## src/rtl/ivar_loop_sequencer.sv

```systemverilog
// ivar_loop_sequencer: walks a signed 2-D (i,j) iteration domain in row-major order
// and presents each point on a valid/ready handshake.
module ivar_loop_sequencer #(
  parameter int ITERATION_VARIABLE_WIDTH = 16
) (
  input  logic                                        clk,
  input  logic                                        reset_n,
  input  logic                                        cfg_load,
  input  logic signed [ITERATION_VARIABLE_WIDTH-1:0]  cfg_i_min,
  input  logic signed [ITERATION_VARIABLE_WIDTH-1:0]  cfg_i_max,
  input  logic signed [ITERATION_VARIABLE_WIDTH-1:0]  cfg_j_min,
  input  logic signed [ITERATION_VARIABLE_WIDTH-1:0]  cfg_j_max,
  input  logic        [ITERATION_VARIABLE_WIDTH-1:0]  cfg_j_step,
  input  logic                                        start,
  input  logic                                        abort,
  output logic signed [ITERATION_VARIABLE_WIDTH-1:0]  ivar_i,
  output logic signed [ITERATION_VARIABLE_WIDTH-1:0]  ivar_j,
  output logic                                        ivar_valid,
  input  logic                                        ivar_ready,
  output logic                                        ivar_last,
  output logic                                        busy,
  output logic                                        done,
  output logic                                        cfg_err
);
  localparam int W = ITERATION_VARIABLE_WIDTH;
  typedef enum logic [1:0] {IDLE, RUN, DONE} state_e;
  state_e state_q;
  logic signed [W-1:0] i_min_q, i_max_q, j_min_q, j_max_q, i_q, j_q;
  logic [W-1:0] step_q, step_eff;
  logic signed [W:0] j_sum;
  logic done_q, err_q, row_end, empty;
  assign step_eff = (step_q == '0) ? {{(W-1){1'b0}}, 1'b1} : step_q;
  // One extra bit keeps j+step from wrapping, so a huge stride simply ends the row.
  assign j_sum = {j_q[W-1], j_q} + $signed({1'b0, step_eff});
  assign row_end = j_sum > $signed({j_max_q[W-1], j_max_q});
  assign empty = (i_min_q > i_max_q) || (j_min_q > j_max_q);
  assign ivar_valid = state_q == RUN;
  assign busy = state_q == RUN;
  assign ivar_last = ivar_valid && (i_q == i_max_q) && row_end;
  assign ivar_i = i_q;
  assign ivar_j = j_q;
  assign done = done_q;
  assign cfg_err = err_q;
  always_ff @(posedge clk) begin : seq
    if (!reset_n) begin
      state_q <= IDLE;
      i_min_q <= '0;
      i_max_q <= '0;
      j_min_q <= '0;
      j_max_q <= '0;
      step_q  <= '0;
      i_q     <= '0;
      j_q     <= '0;
      done_q  <= 1'b0;
      err_q   <= 1'b0;
    end else begin
      done_q <= 1'b0;
      case (state_q)
        IDLE: begin
          if (cfg_load) begin
            i_min_q <= cfg_i_min;
            i_max_q <= cfg_i_max;
            j_min_q <= cfg_j_min;
            j_max_q <= cfg_j_max;
            step_q  <= cfg_j_step;
            err_q   <= 1'b0;
          end
          if (start && empty) begin
            state_q <= DONE;
            done_q  <= 1'b1;
            err_q   <= 1'b1;
          end else if (start) begin
            state_q <= RUN;
            i_q     <= i_min_q;
            j_q     <= j_min_q;
          end
        end
        RUN: begin
          // Completion is caught before any increment, so i never passes i_max.
          if (abort) state_q <= IDLE;
          else if (ivar_ready && ivar_last) begin
            state_q <= DONE;
            done_q  <= 1'b1;
          end else if (ivar_ready && row_end) begin
            j_q <= j_min_q;
            i_q <= i_q + 1'b1;
          end else if (ivar_ready) j_q <= j_sum[W-1:0];
        end
        default: state_q <= IDLE;
      endcase
    end
  end
endmodule

```

## config.mk

```make
export PLATFORM = ihp-sg13g2
export DESIGN_NAME = ivar_loop_sequencer
export DESIGN_NICKNAME = d
export VERILOG_FILES = /design/src/rtl/ivar_loop_sequencer.sv
export SDC_FILE = /design/constraint.sdc
export NUM_CORES = 1
export LEC_CHECK = 0
export BUFFER_PORTS_ARGS = -buffer_cell sg13g2_buf_4
export CAP_MARGIN = 5
export CELL_PAD_IN_SITES_DETAIL_PLACEMENT = 1
export CELL_PAD_IN_SITES_GLOBAL_PLACEMENT = 1
export CORE_MARGIN = 22
export CORE_UTILIZATION = 42
export CTS_CLUSTER_DIAMETER = 50
export DETAILED_ROUTE_END_ITERATION = 6
export MAX_ROUTING_LAYER = Metal4
export PLACE_DENSITY_LB_ADDON = 0.1
export SETUP_SLACK_MARGIN = 0.1
export SYNTH_ARGS = -nofsm -noshare
export SYNTH_HDL_FRONTEND = slang
export SYNTH_SLANG_ARGS = --single-unit
```

## constraint.sdc

```tcl
create_clock -name clk -period 3.45 [get_ports clk]
set_clock_uncertainty 0.15 [all_clocks]
set_input_delay 1.035 -clock clk [delete_from_list [all_inputs] [get_ports clk]]
set_output_delay 1.035 -clock clk [all_outputs]
set_load 0.05 [all_outputs]
```

==> out/results.ini <==
[status]
status=finished with violations
violated_checks=max-fanout violations, negative setup slack

[synthesis]
netlist.top_cell.by_area=dfrbpq_1
synth_top_cells_by_area=dfrbpq_1 (36%), a21oi_1 (7.7%), nand2_1 (7.0%)
synth.avg_cell_area_um2=13.7
post_synth_inst_count=1157
yosys_warn_count=1
yosysSeqAreaShare_pct=35.8
synth.ff_latch_count=116
number_of_distinct_library_cell_variants_in_the_gate_level_netlist_after_synthesis=37
synth_top_area_share_pct=35.8
synthesis.area_um2=15900

[drt]
post_detailed_route_via_to_cell_ratio=5.89
routed_wire_length_per_instance_um=28.2
final_antenna_net_count=0
drcViolationCount=0
pre_antenna_drt_iters=4
postRouteWirelength_um=43900
initialDrtViolationCount=489
vias=9157

[worst_setup_path]
critPathLaunch=step_q[2]$_SDFFE_PN0P_
reg2regPathDepth=32
crit_path_cell_trace=buf_2 -> nor4_2 -> and4_2 -> a221oi_1 -> nor2_1 -> nor4_2 -> buf_2 -> buf_1 -> a22oi_1 -> xnor2_1 -> or3_1 -> a21o_1 -> a221oi_1 -> a21o_1 -> and2_2 -> buf_8
r2r_start=step_q[2]$_SDFFE_PN0P_
end_kind=primary output
timing.reg2reg.setup_slack_ns=-0.42
critPathArrivalTime_ns=2.71
critical-path-max-stage-delay_ns=0.23
critPathLaunchType=flop
crit_path_top_delay_cell=a221oi_1
critPathKind=reg -> out
timing.critical_path.to=ivar_last
critical-path-top-delay-family=compound AO/OA/AOI/OAI gates
crit_fanout=4
crit_required_ns=2.26
worstSetupPathDepth=16
critPathBufInv=4
worstReg2RegEnd=ivar_j[9]$_SDFFE_PN0P_

[sta]
final.period_utilization_pct=113
period_minus_slack_ns=3.90
final.setup.tns_ns=-11.06
fmax_mhz=257
maxSlewHeadroom_pct=78.0
finalMaxSlewViolations=0
unrepaired_setup_endpoints_after_global_routing=true
max_fanout_violation_count=1
hold_viol=0
setup-violations-final=33
final.setup.worst_slack_ns=-0.446
tightestPinTransition_ns=0.551

[power_and_ir_drop]
pwr_density_cell_nw_per_um2=341
internal_power_mw=4.69
pwr-share-seq_pct=34.2
total_switching_power_mw=2.38
clkPwrFrac_pct=27.8
comb_power_share_pct=38.0
static-leakage-power_nw=1010
vdd.ir_drop.worst_uv=13900
netSwitchingFraction_pct=33.6

[place]
dpl.hpwl_um=35000
io_buffers=122
place_inst=1459
placer_congestion=0.660

[floorplanning]
core_region_area_um2=37500
io_pins=123
floorplan.die.height_um=239
die-width_um=239
fp.dieArea_um2=56900
floorplan.tapcells=0
floorplan.rows=51
start_util_pct=42.4

[global_route]
grt_antenna_before_repair=0
grt_pass1_vias=9927
global_route_usage_over_all_layers_pct=14.0
grt_overflow_total=0
grt_pass1_wl_um=67600
grt_start_max_net_pins=17

[worst_hold_path]
hold_path.class=reg -> reg
worstHoldPathCells=2

[clock_tree]
tritoncts_clock_tree=built
hold_buffers=0
maximum_number_of_buffers_from_clock_root_to_sink=3
clk_pin_slew_worst_paths_ns=0.03
tritoncts_num_sinks=116
latest_clock_arrival_within_the_worst_skew_pair_ns=0.37
h-tree-depth=5
cts-buffers-inserted=49
clock-root-buffer=buf_8

[cells_and_area]
layout-drive-gt1-share_pct=16.4
layout-area-overhead-vs-synth_pct=30.5
fin_nets=1630
antenna_cells=0
finalNonFillerCells=1555
commonest_non_fill_non_tap_cells_in_the_layout=buf_1 (175), nand2_1 (151), a21oi_1 (128)
final_common_cell=buf_1
count_of_filler_cells_inserted_in_the_layout=2686

[run]
timing.max_cap.violations=0

-- power by group through the flow --
stage          sequential, mW  combinational [mW]  clock [mW]
3_3_place_gp             2.42                2.36           0
4_1_cts                  2.42                2.53        1.98
3_5_place_dp             2.43                2.40           0
2_1_floorplan            2.43                1.74           0
6_report                 2.42                2.69        1.96
5_1_grt                  2.45                2.94        2.05
-- final cells by class --
class	instances	area (um^2)	share of cell area, %
inverter	49	267	1.29
clock inverter	12	65.3	0.315
sequential	116	5700	27.5
multi-input combinational	885	8910	43.0
clock buffer	50	1510	7.29
timing repair buffer	327	3450	16.6
tie	116	842	4.06
-- worst min-delay path: cells and delay by family, from the launching register on --
family,cells,cell delay (ns)
AO/OA/AOI/OAI,1,0.05
flip-flops,1,0.17
AND/OR/NAND/NOR,1,0.04
-- per-layer routing --
metal   up-vias  routed length [um]  GRT usage (%)  share of wire (%)
Metal1     4787                   -              -                  -
Metal3      135               21000           17.6                 48
Metal2     4235               22100           23.5                 50
Metal5        -                   0              -                  0
Metal4        0                 766              0                1.7
-- how the worst min path moves through the flow --
stage                                        start  slack, ns                       end
final                         cfg_err$_SDFFE_PN0P_       0.15      cfg_err$_SDFFE_PN0P_
after global routing      j_min_q[10]$_SDFFE_PN0P_       0.17  j_min_q[10]$_SDFFE_PN0P_
after CTS                 j_min_q[10]$_SDFFE_PN0P_       0.15  j_min_q[10]$_SDFFE_PN0P_
after detailed placement  j_min_q[10]$_SDFFE_PN0P_       0.14  j_min_q[10]$_SDFFE_PN0P_
after global placement    j_min_q[10]$_SDFFE_PN0P_       0.14  j_min_q[10]$_SDFFE_PN0P_
after floorplan           j_min_q[10]$_SDFFE_PN0P_       0.13  j_min_q[10]$_SDFFE_PN0P_
-- cells in the mapped netlist (all sizes together) --
master	number
nand2	159
a21oi	140
dfrbpq	116
nand3	113
buf	106
o21ai	78
nor2	56
inv	49
xor2	34
nand2b	33
a221oi	32
xnor2	29
nor3	28
nor4	28
and2	22
mux2	20
a21o	19
or2	19
nor2b	18
a22oi	17
nand4	12
or3	7
or4	7
nand3b	6
and3	5
and4	3
tiehi	1
-- stage by stage --
step	area (um^2)	hold slack, ns	setup WS [ns]	utilization, %	power [mW]
after floorplan	16800	0.128	0.0842	-	4.17
after global placement	18700	0.138	-0.0173	49.8	4.78
after detailed placement	18700	0.143	-0.0677	49.8	4.83
after CTS	20500	0.149	-0.424	54.6	6.92
after global routing	20700	0.166	-0.677	55.3	7.44
final	20700	0.151	-0.446	55.3	7.07
-- sequential cells by signal (all words and copies together) (netlist names) --
signal,flops
cfg_err,1
done,1
i_max_q,16
i_min_q,16
ivar_i,16
ivar_j,16
j_max_q,16
j_min_q,16
state_q,2
step_q,16
-- kinds of logic after synthesis --
family          Yosys count  share of synthesized area, %
compound gates          286                          18.2
xor+xnor                 63                          5.75
buf+inv                 155                          8.73
flops                   116                          35.8
mux                      20                          2.28
other cells               1                        0.0457
simple gates            516                          29.2
-- repair_timing --
| item | 4_1_cts | 5_1_grt |
|---|---|---|
| pin swaps | 15 | 18 |
| resized for setup | 22 | 21 |
| setup endpoints to repair | 1 | 33 |
| setup buffers | 16 | 18 |
Power figures use the tool's default switching activity.
